### config.mk
export PLATFORM = asap7
export DESIGN_NAME = sdram_arb
export DESIGN_NICKNAME = d
export VERILOG_FILES = /design/src/rtl/sdram_arb.sv
export SDC_FILE = /design/constraint.sdc
export NUM_CORES = 1
export LEC_CHECK = 0
export BUFFER_PORTS_ARGS = -buffer_cell BUFx2_ASAP7_75t_R
export CORE_AREA = 1.5 1.5 12.2 13.4
export CORNER = TC
export DETAILED_ROUTE_END_ITERATION = 12
export DIE_AREA = 0 0 13.7 14.9
export MAX_ROUTING_LAYER = M5
export PLACE_DENSITY = 0.95
export SETUP_SLACK_MARGIN = 50.0
export SLEW_MARGIN = 20
export SYNTH_ARGS = -nofsm -noshare
export SYNTH_HDL_FRONTEND = slang
export SYNTH_SLANG_ARGS = --single-unit
### constraint.sdc
# times in ps, capacitances in fF
create_clock -name clk_in -period 850 [get_ports clk_in]
set_input_delay 170 -clock clk_in [delete_from_list [all_inputs] [get_ports clk_in]]
set_output_delay 170 -clock clk_in [all_outputs]
set_load 1 [all_outputs]
### src/rtl/sdram_arb.sv
// Two-master (CPU / DMA) round-robin front end for the SDRAM controller.
// Each grant becomes one fixed-length controller machine cycle with a one-clock ack.
module sdram_arb #(
  parameter int CYCLE_LEN = 16,
  parameter int RD_SAMPLE = 9
) (
  input  logic        clk_in,
  input  logic        rst,
  input  logic        cpu_req,
  input  logic        cpu_wr,
  input  logic [23:0] cpu_addr,
  input  logic [15:0] cpu_wdata,
  output logic [15:0] cpu_rdata,
  output logic        cpu_ack,
  input  logic        dma_req,
  input  logic        dma_wr,
  input  logic [23:0] dma_addr,
  input  logic [15:0] dma_wdata,
  output logic [15:0] dma_rdata,
  output logic        dma_ack,
  output logic        as,
  output logic        csn,
  output logic        nwr,
  output logic [23:0] ad,
  output logic [15:0] din,
  input  logic [15:0] sd_dout
);

  typedef enum logic [1:0] {IDLE, SLOT, ACK} state_t;

  localparam logic [4:0] LAST   = 5'(CYCLE_LEN - 1);
  localparam logic [4:0] SAMPLE = 5'(RD_SAMPLE);

  state_t      state_q;
  logic [4:0]  cnt_q;
  logic        as_q, csn_q, nwr_q;
  logic [23:0] ad_q;
  logic [15:0] din_q;
  logic [15:0] cpu_rdata_q, dma_rdata_q;
  logic        cpu_ack_q, dma_ack_q;
  logic        grant_q;       // 0 = CPU, 1 = DMA
  logic        last_grant_q;
  logic        grant_d;

  // DMA wins only when alone, or on a tie when the CPU had the previous slot.
  assign grant_d = dma_req & (~cpu_req | ~last_grant_q);

  always_ff @(posedge clk_in or posedge rst) begin
    if (rst) begin
      state_q      <= IDLE;
      cnt_q        <= '0;
      as_q         <= 1'b0;
      csn_q        <= 1'b1;
      nwr_q        <= 1'b1;
      ad_q         <= '0;
      din_q        <= '0;
      cpu_rdata_q  <= '0;
      dma_rdata_q  <= '0;
      cpu_ack_q    <= 1'b0;
      dma_ack_q    <= 1'b0;
      grant_q      <= 1'b0;
      last_grant_q <= 1'b1;
    end else begin
      cpu_ack_q <= 1'b0;
      dma_ack_q <= 1'b0;
      case (state_q)
        IDLE: begin
          if (cpu_req | dma_req) begin
            grant_q      <= grant_d;
            last_grant_q <= grant_d;
            ad_q         <= grant_d ? dma_addr : cpu_addr;
            nwr_q        <= ~(grant_d ? dma_wr : cpu_wr);
            din_q        <= grant_d ? dma_wdata : cpu_wdata;
            csn_q        <= 1'b0;
            as_q         <= 1'b1;
            cnt_q        <= '0;
            state_q      <= SLOT;
          end
        end
        SLOT: begin
          as_q  <= 1'b0;
          cnt_q <= cnt_q + 5'd1;
          if (cnt_q == SAMPLE && nwr_q) begin
            if (grant_q) dma_rdata_q <= sd_dout;
            else         cpu_rdata_q <= sd_dout;
          end
          if (cnt_q == LAST) begin
            csn_q     <= 1'b1;
            nwr_q     <= 1'b1;
            cpu_ack_q <= ~grant_q;
            dma_ack_q <= grant_q;
            state_q   <= ACK;
          end
        end
        ACK: begin
          // Requests are not sampled here, so the just-acked master cannot retrigger early.
          state_q <= IDLE;
        end
        default: state_q <= IDLE;
      endcase
    end
  end

  assign as        = as_q;
  assign csn       = csn_q;
  assign nwr       = nwr_q;
  assign ad        = ad_q;
  assign din       = din_q;
  assign cpu_rdata = cpu_rdata_q;
  assign dma_rdata = dma_rdata_q;
  assign cpu_ack   = cpu_ack_q;
  assign dma_ack   = dma_ack_q;

endmodule

### asap7_excerpts/config.mk
# From asap7/config.mk (excerpt)
# The design's config.mk overrides what is set with ?=.
export DONT_USE_CELLS          = *x1p*_ASAP7* *xp*_ASAP7*
export DONT_USE_CELLS          += SDF* ICG*
export IO_PLACER_H             ?= M4
export IO_PLACER_V             ?= M5
export PLACE_DENSITY ?= 0.60
export MIN_ROUTING_LAYER       ?= M2
export MIN_CLK_ROUTING_LAYER   ?= M4
export MAX_ROUTING_LAYER       ?= M7
### asap7_excerpts/tech.lef
# From asap7/lef/asap7_tech_1x_201209.lef (excerpt)
LAYER M1
  TYPE ROUTING ;
  DIRECTION VERTICAL ;
  PITCH 0.036 ;
  WIDTH 0.018 ;
END M1
LAYER M2
  TYPE ROUTING ;
  DIRECTION HORIZONTAL ;
  WIDTH 0.018 ;
  PITCH 0.045 0.036 ;
END M2
LAYER M3
  TYPE ROUTING ;
  DIRECTION VERTICAL ;
  PITCH 0.036 ;
  WIDTH 0.018 ;
END M3
LAYER M4
  TYPE ROUTING ;
  DIRECTION HORIZONTAL ;
  PITCH 0.048 ;
  WIDTH 0.024 ;
END M4
LAYER M5
  TYPE ROUTING ;
  DIRECTION VERTICAL ;
  PITCH 0.048 ;
  WIDTH 0.024 ;
END M5
LAYER M6
  TYPE ROUTING ;
  DIRECTION HORIZONTAL ;
  PITCH 0.064 ;
  WIDTH 0.032 ;
END M6
LAYER M7
  TYPE ROUTING ;
  DIRECTION VERTICAL ;
  PITCH 0.064 ;
  WIDTH 0.032 ;
  TYPE ROUTING ;
  DIRECTION VERTICAL ;
END M7
# From asap7/lef/asap7sc7p5t_28_R_1x_220121a.lef (excerpt)
SITE asap7sc7p5t
  CLASS CORE ;
  SIZE 0.054 BY 0.270 ;
END asap7sc7p5t
### asap7_excerpts/setRC.tcl
# From asap7/setRC.tcl (excerpt)
# Resistance in kohm and capacitance in fF, per um of wire. Final timing uses extracted values instead.
set_layer_rc -layer M2 -resistance 4.62311E-02 -capacitance 1.84542E-01
set_layer_rc -layer M3 -resistance 3.63251E-02 -capacitance 1.53955E-01
set_layer_rc -layer M4 -resistance 2.03083E-02 -capacitance 1.89434E-01
set_layer_rc -layer M5 -resistance 1.93005E-02 -capacitance 1.71593E-01
set_layer_rc -layer M6 -resistance 1.18619E-02 -capacitance 1.76146E-01
set_layer_rc -layer M7 -resistance 1.25311E-02 -capacitance 1.47030E-01
set_wire_rc -signal -resistance 3.23151E-02 -capacitance 1.73323E-01
set_wire_rc -clock -resistance 5.13971E-02 -capacitance 1.44549E-01
### asap7_excerpts/cells.lib
/* Excerpt of the cell library that the flow read, with its values unchanged. It holds, for a
   selection of cell families, the type with the most instances after synthesis of the first run. It
   also covers part of the worst setup path after layout of the first run. Some of that path's arcs
   have their delay table, in full. The other tables are samples, cut to their first index points.
   Units and nominal conditions, the same in each file, are given once. Everything else is left out.
   */
/* asap7/lib/NLDM/asap7sc7p5t_AO_RVT_TT_nldm_211120.lib.gz */
library (asap7sc7p5t_AO_RVT_TT_nldm_211120) {
  delay_model : table_lookup;
  capacitive_load_unit (1,ff);
  leakage_power_unit : "1pW";
  time_unit : "1ps";
  voltage_unit : "1V";
  nom_temperature : 25;
  nom_voltage : 0.7;
  operating_conditions (PVT_0P7V_25C) {
    process : 1;
    temperature : 25;
    voltage : 0.7;
  }
  power_lut_template (power_template_7x7_x1) {
    variable_1 : input_transition_time;
    variable_2 : total_output_net_capacitance;
  }
  cell (AO21x1_ASAP7_75t_R) {
    area : 0.08748;
    leakage_power () {
      value : 121.333;
    }
    pin (Y) {
      direction : output;
      function : "(A1 * A2) + (B)";
      internal_power () {
        related_pin : "B";
        when : "(!A1 * !A2)";
        rise_power (power_template_7x7_x1) {
          index_1 ("5, 10, 20");
          index_2 ("0.72, 1.44");
          values ( \
            "0.101072, 0.105126", \
            "0.096912, 0.100737", \
            "0.092836, 0.0960597" \
          );
        }
      }
    }
    pin (A1) {
      direction : input;
      capacitance : 0.556025;
    }
    pin (A2) {
      direction : input;
      capacitance : 0.57002;
    }
    pin (B) {
      direction : input;
      capacitance : 0.570737;
    }
  }
}
/* asap7/lib/NLDM/asap7sc7p5t_INVBUF_RVT_TT_nldm_220122.lib.gz */
library (asap7sc7p5t_INVBUF_RVT_TT_nldm_211120) {
  cell (BUFx2_ASAP7_75t_R) {
    area : 0.0729;
    leakage_power () {
      value : 136.426;
    }
    pin (Y) {
      direction : output;
      function : "A";
    }
    pin (A) {
      direction : input;
      capacitance : 0.534279;
    }
  }
  cell (INVx1_ASAP7_75t_R) {
    area : 0.04374;
    leakage_power () {
      value : 51.1588;
    }
    pin (Y) {
      direction : output;
      function : "!A";
    }
    pin (A) {
      direction : input;
      capacitance : 0.619928;
    }
  }
}
/* asap7/lib/NLDM/asap7sc7p5t_OA_RVT_TT_nldm_211120.lib.gz */
library (asap7sc7p5t_OA_RVT_TT_nldm_211120) {
  cell (OA211x2_ASAP7_75t_R) {
    area : 0.11664;
    leakage_power () {
      value : 158.446;
    }
    pin (Y) {
      direction : output;
      function : "(A1 * B * C) + (A2 * B * C)";
    }
    pin (A1) {
      direction : input;
      capacitance : 0.488092;
    }
    pin (A2) {
      direction : input;
      capacitance : 0.516908;
    }
    pin (B) {
      direction : input;
      capacitance : 0.393812;
    }
    pin (C) {
      direction : input;
      capacitance : 0.404454;
    }
  }
}
/* asap7/lib/NLDM/asap7sc7p5t_SEQ_RVT_TT_nldm_220123.lib */
library (asap7sc7p5t_SEQ_RVT_TT_nldm_220123) {
  power_lut_template (passive_power_template_7x1) {
    variable_1 : input_transition_time;
  }
  cell (DFFASRHQNx1_ASAP7_75t_R) {
    area : 0.37908;
    leakage_power () {
      value : 288.555;
    }
    pin (QN) {
      direction : output;
      function : "IQN";
    }
    pin (CLK) {
      direction : input;
      capacitance : 0.462899;
      internal_power () {
        when : "(!D * !RESETN * !SETN * !QN)";
        rise_power (passive_power_template_7x1) {
          index_1 ("5, 10, 20");
          values ( \
            "0.267014, 0.264108, 0.259228" \
          );
        }
      }
    }
    pin (D) {
      direction : input;
      capacitance : 0.561679;
    }
    pin (RESETN) {
      direction : input;
      capacitance : 0.73979;
    }
    pin (SETN) {
      direction : input;
      capacitance : 1.07945;
    }
    ff (IQN,IQNN) {
      clear : "!SETN";
      clocked_on : "CLK";
      next_state : "!D";
      preset : "!RESETN";
    }
  }
}
/* asap7/lib/NLDM/asap7sc7p5t_SIMPLE_RVT_TT_nldm_211120.lib.gz */
library (asap7sc7p5t_SIMPLE_RVT_TT_nldm_211120) {
  lu_table_template (delay_template_7x7_x1) {
    variable_1 : input_net_transition;
    variable_2 : total_output_net_capacitance;
  }
  cell (NAND2x2_ASAP7_75t_R) {
    area : 0.1458;
    pin (Y) {
      direction : output;
      function : "(!A) + (!B)";
      timing () {
        related_pin : "A";
        timing_sense : negative_unate;
        timing_type : combinational;
        cell_rise (delay_template_7x7_x1) {
          index_1 ("5, 10, 20, 40, 80, 160, 320");
          index_2 ("1.44, 2.88, 5.76, 11.52, 23.04, 46.08, 92.16");
          values ( \
            "10.308, 13.3441, 19.0595, 30.568, 53.4593, 99.1586, 190.513", \
            "12.0015, 14.9962, 20.89, 32.3737, 55.2773, 100.898, 192.259", \
            "15.6461, 18.69, 24.5359, 36.0475, 58.9927, 104.532, 195.885", \
            "21.1904, 25.2834, 32.0861, 43.7188, 66.3631, 112.205, 203.298", \
            "28.903, 34.6813, 43.8463, 58.3173, 81.7271, 126.992, 217.873", \
            "40.2223, 47.9293, 60.3941, 80.5302, 110.895, 157.637, 248.58", \
            "56.9282, 67.1518, 84.3181, 111.403, 153.341, 214.891, 310.729" \
          );
        }
      }
    }
    pin (A) {
      direction : input;
      capacitance : 1.92205;
    }
    pin (B) {
      direction : input;
      capacitance : 2.03952;
    }
  }
  cell (OR2x2_ASAP7_75t_R) {
    area : 0.08748;
    pin (Y) {
      direction : output;
      function : "(A) + (B)";
      timing () {
        related_pin : "B";
        timing_sense : positive_unate;
        timing_type : combinational;
        cell_fall (delay_template_7x7_x1) {
          index_1 ("5, 10, 20, 40, 80, 160, 320");
          index_2 ("1.44, 2.88, 5.76, 11.52, 23.04, 46.08, 92.16");
          values ( \
            "22.7402, 26.1801, 31.8515, 41.8772, 60.9155, 98.477, 173.418", \
            "24.0987, 27.5225, 33.2169, 43.2571, 62.3079, 99.8879, 174.817", \
            "27.3217, 30.7461, 36.4453, 46.491, 65.5452, 103.114, 178.033", \
            "33.2661, 36.7419, 42.4701, 52.54, 71.5134, 109.112, 184.046", \
            "41.655, 45.286, 51.1951, 61.4608, 80.6826, 118.15, 193.069", \
            "53.1033, 57.0376, 63.2255, 73.6393, 92.5639, 130.781, 205.428", \
            "68.0405, 72.4828, 79.3239, 90.0236, 109.318, 146.76, 221.716" \
          );
        }
      }
    }
    pin (A) {
      direction : input;
      capacitance : 0.506717;
    }
    pin (B) {
      direction : input;
      capacitance : 0.520764;
    }
  }
}
Use of the excerpt's cells after synthesis of the first run
cells by type
  cell              count  total area (um^2)
  INVx1             100    4.374
  DFFASRHQNx1       86     32.601
  AO21x1            85     7.436
  OA211x2           41     4.782
  BUFx2             35     2.552
  NAND2x2           2      0.292
  OR2x2             2      0.175
  other types (21)  152    16.067
  total             503    68.278

Worst setup path after layout of the first run, arc by arc
With extracted wires. A load is pins plus wire; the timer also models wire resistance, so a delay can differ from the table's value at that load.

start of the path
  path kind = input port to flip-flop
  arrival at the input port = 170.0 ps

arc by arc
  cell     timing arc  edge in and out  input wire delay (ps)  slew at the input (ps)  load (fF)  cell delay (ps)  arrival at the output (ps)
  BUFx2    A->Y        fall->fall       0.1                    0.2                     24.07      53.3             223.3
  OR2x2    B->Y        fall->fall       2.5                    92.7                    32.72      95.2             321.1
  NAND2x2  A->Y        fall->rise       6.6                    127.9                   31.15      109.0            436.8
  AND2x2   B->Y        rise->rise       15.7                   177.1                   0.78       44.1             496.6
  AO21x2   A2->Y       rise->rise       0.1                    14.1                    0.63       21.0             517.7

at the end point
  arrival = 517.7 ps
  required time = 896.6 ps
  setup slack = 378.9 ps

==> metrics.txt, run 1 <==
Fin Setup TNS=0 ps; DR vias=5466; r2r setup slk=445 ps; Hold-fix buffers, CTS=0; fill cell count=636; R2R Path End=cnt_q[4]; Slowest cell on crit path=NAND2x2; Sequential Power Share=40.1%; switching share of power=36.6%; Die Span X=13.7 µm; Seq/Total Area, Yosys=47.7%; GRT Total Usage=12.0%; # IOs=179; DIE AREA=204 µm²; H-tree Lvls=3; Via density=6.61; number of buffers inserted by port buffering=178; mapped cell area=68.3 µm²; R2R cell count=4; crit path buf inv count=1; status=completed; gpl congestion=0.590; NumNets Final=838; grt total ovfl=0; Antenna Nets Post-Route=0; worst-skew pair later-pin latency=65 ps; Max Slew Vio Count=0; Int Power=354 µW; fmax=2120 MHz; Multi-input gate area=27.2 µm²; slowest cell delay on critical path=109 ps; Critical Path, Cell by Cell=BUFx2, OR2x2, NAND2x2, AND2x2, AO21x2; CTS tree=built; Final Hold Vio Count=0; DR pass1 iterations=3; final worst-path cycle share=55.4%; Layout area overhead=25.4%; Worst path depth=5; TritonCTS buffer count=9; CP startpoint kind=primary input; Critical Path Sink Type=flip-flop; final setup vio count=0; RSZ-0062 raised after global routing=false; crit-path leading delay family=simple AND/OR/NAND/NOR gates; Hold EP=dma_rdata[3]; number of library cell types mapped by synthesis=28; largest net degree at the start of global routing=47; CP max FO=45; instance count of the mapped netlist=503; clock power share=12.7%; Slew @ Worst Pin=215 ps; CP Class=primary input to flip-flop; average instance area after synthesis=0.136 µm²; share of layout cells above drive strength 1=39.9%; pwr dens=6520 nW/µm²; cts repair resizes=0; Detailed Route WL=1.58 mm; max-cap violations=0; VDD IR max=0.00352 V; worst min path class=flip-flop to flip-flop; Max Buffers Root-to-Sink=2; Leakage=0.0593 µW; remaining routing DRC violations=0; Psw=204 µW; crit path DAT=518 ps; clk sinks=86; vias in the first global route=5273; worst hold start=dma_rdata[3]; Die Ht=14.9 µm; hold path depth=1; setup slack after layout=379 ps; Detail Placement HPWL=1.21 mm; Worst-path clk slew=27 ps; core area=124 µm²; Rows=43; Final Critical Period=471 ps; Initial Utilization=55.3%; setup bufs post-CTS=0; Seq cells post-synth=86; Combinational Power Share=47.2%; 1st-iter DRT viols=123; first-pass GRT wire length=2.53 mm; Slew HR=32.9%; Yosys warning total=1; FF-to-FF Start=state_q[1]; Place WS=330 ps; ant diodes=0; FF/Latch Area=32.6 µm²; Layout Skew=4.26 ps; WP data required=897 ps; mean routed wirelength per cell=1.91 µm; Clock Tree Root=BUFx4
cell usage after synthesis (all sizes together):
cell / instances / share of area, %
AND2: 5 / 0.64
AND3: 4 / 0.51
NOR2: 3 / 0.38
OA21: 41 / 6.1
OR5: 1 / 0.19
BUF: 44 / 5.6
OAI21: 4 / 0.68
OR3: 4 / 0.51
AND4: 34 / 5.1
AO21: 86 / 11
AO32: 1 / 0.17
OR2: 2 / 0.26
INV: 104 / 6.8
TIEHI: 1 / 0.064
OA211: 41 / 7.0
DFFASRHQN: 86 / 48
AOI21: 35 / 6.0
OR4: 3 / 0.45
NAND2: 3 / 0.56
OAI22: 1 / 0.21
power groups by stage:
| stage | clock network, µW | registers [µW] | logic [µW] |
|---|---|---|---|
| after CTS | 71.8 | 224 | 265 |
| after floorplan | 0 | 221 | 203 |
| after global routing | 74.7 | 227 | 279 |
| after global placement | 0 | 227 | 260 |
| after detailed placement | 0 | 228 | 264 |
| final | 71.0 | 224 | 264 |
worst max-delay path by stage:
| stage | startpoint | end | slack (ps) |
|---|---|---|---|
| 2_1_floorplan | rst | csn | 348 |
| 3_5_place_dp | dma_req | cnt_q[4] | 330 |
| 5_1_grt | dma_req | cnt_q[4] | 376 |
| 6_report | dma_req | cnt_q[4] | 379 |
| 4_1_cts | dma_req | cnt_q[4] | 397 |
| 3_3_place_gp | dma_req | cnt_q[4] | 335 |
flip-flops by register name, summed over array words and instances (netlist names):
| register | count |
|---|---|
| dma_rdata | 16 |
| as | 1 |
| cnt_q | 5 |
| nwr | 1 |
| cpu_ack | 1 |
| cpu_rdata | 16 |
| din | 16 |
| csn | 1 |
| grant_q | 1 |
| ad | 24 |
| last_grant_q | 1 |
| state_q | 2 |
| dma_ack | 1 |
layer usage:
layer / part of all wire (%) / global-route usage (%) / wire, µm / up-vias
M7: 0 / - / 0 / -
M5: 5.3 / 3.96 / 84 / 0
M6: 0 / - / 0 / 0
M4: 14 / 4.77 / 217 / 74
M1: - / - / - / 2081
M3: 45 / 17.0 / 708 / 440
M2: 36 / 20.0 / 569 / 2871
final cells by class:
class	instances	area share, %
Sequential cell	86	38.1
Multi-Input combinational cell	268	31.7
Timing Repair Buffer	181	15.5
Inverter	104	5.43
Tie cell	86	4.39
Tap cell	86	2.93
Clock buffer	10	1.31
Clock inverter	6	0.630
cells in the final DEF, fill, tap and decap left out, types with 9 or more instances in the layout:
| cell type | instances |
|---|---|
| OA21x2 | 41 |
| AND4x1 | 34 |
| DFFASRHQNx1 | 86 |
| BUFx4 | 9 |
| AOI21x1 | 35 |
| OA211x2 | 41 |
| TIEHIx1 | 86 |
| BUFx2 | 178 |
| AO21x1 | 85 |
| INVx1 | 98 |
worst register-to-register path: cells and delay by family (launching register included):
kind	cells	stage delay [ps]
AO/OA/AOI/OAI	1	21
AND/OR/NAND/NOR	3	272
flip-flops	1	99
cells by family after synthesis:
kind of cell           after synthesis  synth area share, %
AOI/OAI and AO/OA                  209                 31.2
buffers and inverters              148                 12.4
DFF                                 86                 47.7
other                                1               0.0641
and+or+nand+nor                     59                 8.58
through the flow:
step | area, µm² | instances | hold slack, ps | util [%] | total power (µW)
floorplan | 72.0 | 588 | 56.2 | - | 424
global placement | 83.9 | 811 | 57.6 | 67.9 | 487
detailed placement | 83.9 | 811 | 58.3 | 67.9 | 492
CTS | 85.6 | 827 | 57.1 | 69.3 | 561
global route | 85.6 | 827 | 58.6 | 69.3 | 580
finish | 85.6 | 827 | 56.5 | 69.3 | 558
(Power assumes the default switching activity.)
==> run 2, diff against run 1 <==
- CORE_AREA: 1.5 1.5 12.2 13.4 -> 1.5 1.5 13.1 14.5
- DIE_AREA: 0 0 13.7 14.9 -> 0 0 14.6 16
- PLACE_DENSITY: 0.95 -> 0.89
- clock period: 850 -> 400 ps (I/O delays scaled with it)
==> run 2 against run 1 <==
Net effect: via count up 1.9%; final area is 1.3% higher; first-iteration DRC count increased by 37%; register-to-register slack got worse by 340 ps; utilization decreased by 10 points; critical endpoint unchanged.
==> metrics.txt, run 2 (synthesized netlist as in run 1, its figures left out) <==
status=completed; WP data required=449 ps (-448 ps); commonest non-fill, non-tap cell in the layout=BUFx2; Detail Placement HPWL=1.28 mm (+5.4%); Psw=430 µW (+110%); pwr dens=13900 nW/µm² (+110%); CP startpoint=state_q[1]; Max Buffers Root-to-Sink=2 (unchanged); final worst-path cycle share=73.4%; Leakage=0.0605 µW (+2.0%); Slew @ Worst Pin=183 ps (-31.4 ps); DR vias=5568 (+1.9%); Multi-input gate area=27.2 µm² (unchanged); Detailed Route WL=1.69 mm (+7.0%); worst min path class=primary input to asynchronous set/reset pin; setup slack after layout=106 ps (-272 ps); gpl congestion=0.602 (+2.0%); Critical Path, Cell by Cell=AND2x2, NAND2x2, AND2x2, AO21x2; Combinational Power Share=47.9% (+0.7 points); max-cap violations=0 (unchanged); Fin Setup TNS=0 ps (unchanged); H-tree Lvls=3 (unchanged); Die Span X=14.6 µm (+6.6%); Post-Layout Cell Count=844 (+2.1%); CP max FO=45 (unchanged); Place WS=61.0 ps (-269 ps); Layout Skew=4.34 ps (+0.0712 ps); final setup vio count=0 (unchanged); Via density=6.60 (-0.19%); CP Class=flip-flop to flip-flop; Clock Tree Root=BUFx4; slowest cell delay on critical path=99 ps (-10 ps); core area=147 µm² (+19%); Slew HR=42.7% (+9.8 points); RSZ-0062 raised after global routing=false; vias in the first global route=5218 (-1.0%); DR pass1 iterations=4 (+1); ant diodes=0 (unchanged); Initial Utilization=46.6% (-8.7 points); fmax=3410 MHz; NumNets Final=847 (+1.1%); VDD IR max=0.00347 V (-1.5%); clock power share=13.0% (+0.3 points); Layout area overhead=27.0%; TritonCTS buffer count=9 (unchanged); most frequent CP cell=AND2x2; GRT Total Usage=11.2% (-0.83 points); Critical Path Sink Type=flip-flop; largest net degree at the start of global routing=47 (unchanged); Hold-fix buffers, CTS=0 (unchanged); Int Power=774 µW (+120%); fill cell count=791 (+24%); Max Slew Vio Count=0 (unchanged); share of layout cells above drive strength 1=40.5% (+0.59 points); CTS tree=built; # IOs=179 (unchanged); crit path buf inv count=0 (-1); FF-to-FF Start=state_q[1]; number of buffers inserted by port buffering=178 (unchanged); switching share of power=35.7% (-0.88 points); first-pass GRT wire length=2.63 mm (+3.9%); Final Hold Vio Count=0 (unchanged); Sequential Power Share=39.1% (-1.0 points); hold slack final=39.0 ps (-17.5 ps); CP startpoint kind=flip-flop; DIE AREA=234 µm² (+14%); crit-path leading delay family=simple AND/OR/NAND/NOR gates; Rows=47 (+9.3%); setup bufs post-CTS=0 (unchanged); clk sinks=86 (unchanged); most frequent cells in the layout=BUFx2, INVx1, DFFASRHQNx1, TIEHIx1, AO21x1; Die Ht=16 µm (+7.4%); Final Critical Period=294 ps; crit path DAT=342 ps (-175 ps); Antenna Nets Post-Route=0 (unchanged); remaining routing DRC violations=0 (unchanged); grt total ovfl=0 (unchanged); mean routed wirelength per cell=2.00 µm (+4.9%); Largest register FFs=24 (unchanged); 1st-iter DRT viols=169 (+37%); FF/Latch Area=32.6 µm² (unchanged); Post-Place Cells=828 (+2.1%); worst-skew pair later-pin latency=63 ps (about the same); cts repair resizes=0 (unchanged); Worst-path clk slew=25 ps (-2 ps); Slowest cell on crit path=DFFASRHQNx1
run 2: path summary, 6_finish.rpt:
path | to | slack [ps] | cells after the start
worst max-delay path | cnt_q[4] | 106 | 4
worst min-delay path | ad[15] | 39 | 2
worst max register to register | cnt_q[4] | 106 | 4
worst min register to register | dma_rdata[6] | 57 | 1
max in group asynchronous | grant_q | 251 | 3
min in group clk_in | last_grant_q | 43 | 3
run 2: through the flow:
stage	util [%]	total power [µW]	instance area [µm²]
after floorplan	-	900	72.0
after global placement	57.9	1050	85.0
after detailed placement	57.9	1060	85.0
after CTS	59.1	1210	86.7
after global routing	59.1	1250	86.7
final	59.1	1200	86.7
run 2: cell type report:
class	instances	area share, %
well taps	94	3.16
inverters	104	5.36
clock inverters	2	0.202
flip-flops and latches	86	37.6
tie cells	86	4.34
multi-input cells	268	31.3
clock buffers	14	1.83
repair buffers	190	16.2
run 2: routing by layer:
layer	wire length [µm]	vias to the layer above	global-route usage, %	part of all wire [%]
M5	56	0	2.21	3.3
M6	0	0	-	0
M7	0	-	-	0
M2	615	2955	19.3	36
M3	771	444	15.8	46
M4	246	70	5.24	15
M1	-	2099	-	-
run 2: power by group through the flow:
stage	sequential [µW]	clock [µW]	combinational (µW)
after CTS	471	158	582
final	471	156	577
after global placement	477	0	573
after detailed placement	480	0	580
after floorplan	468	0	432
after global routing	477	166	611
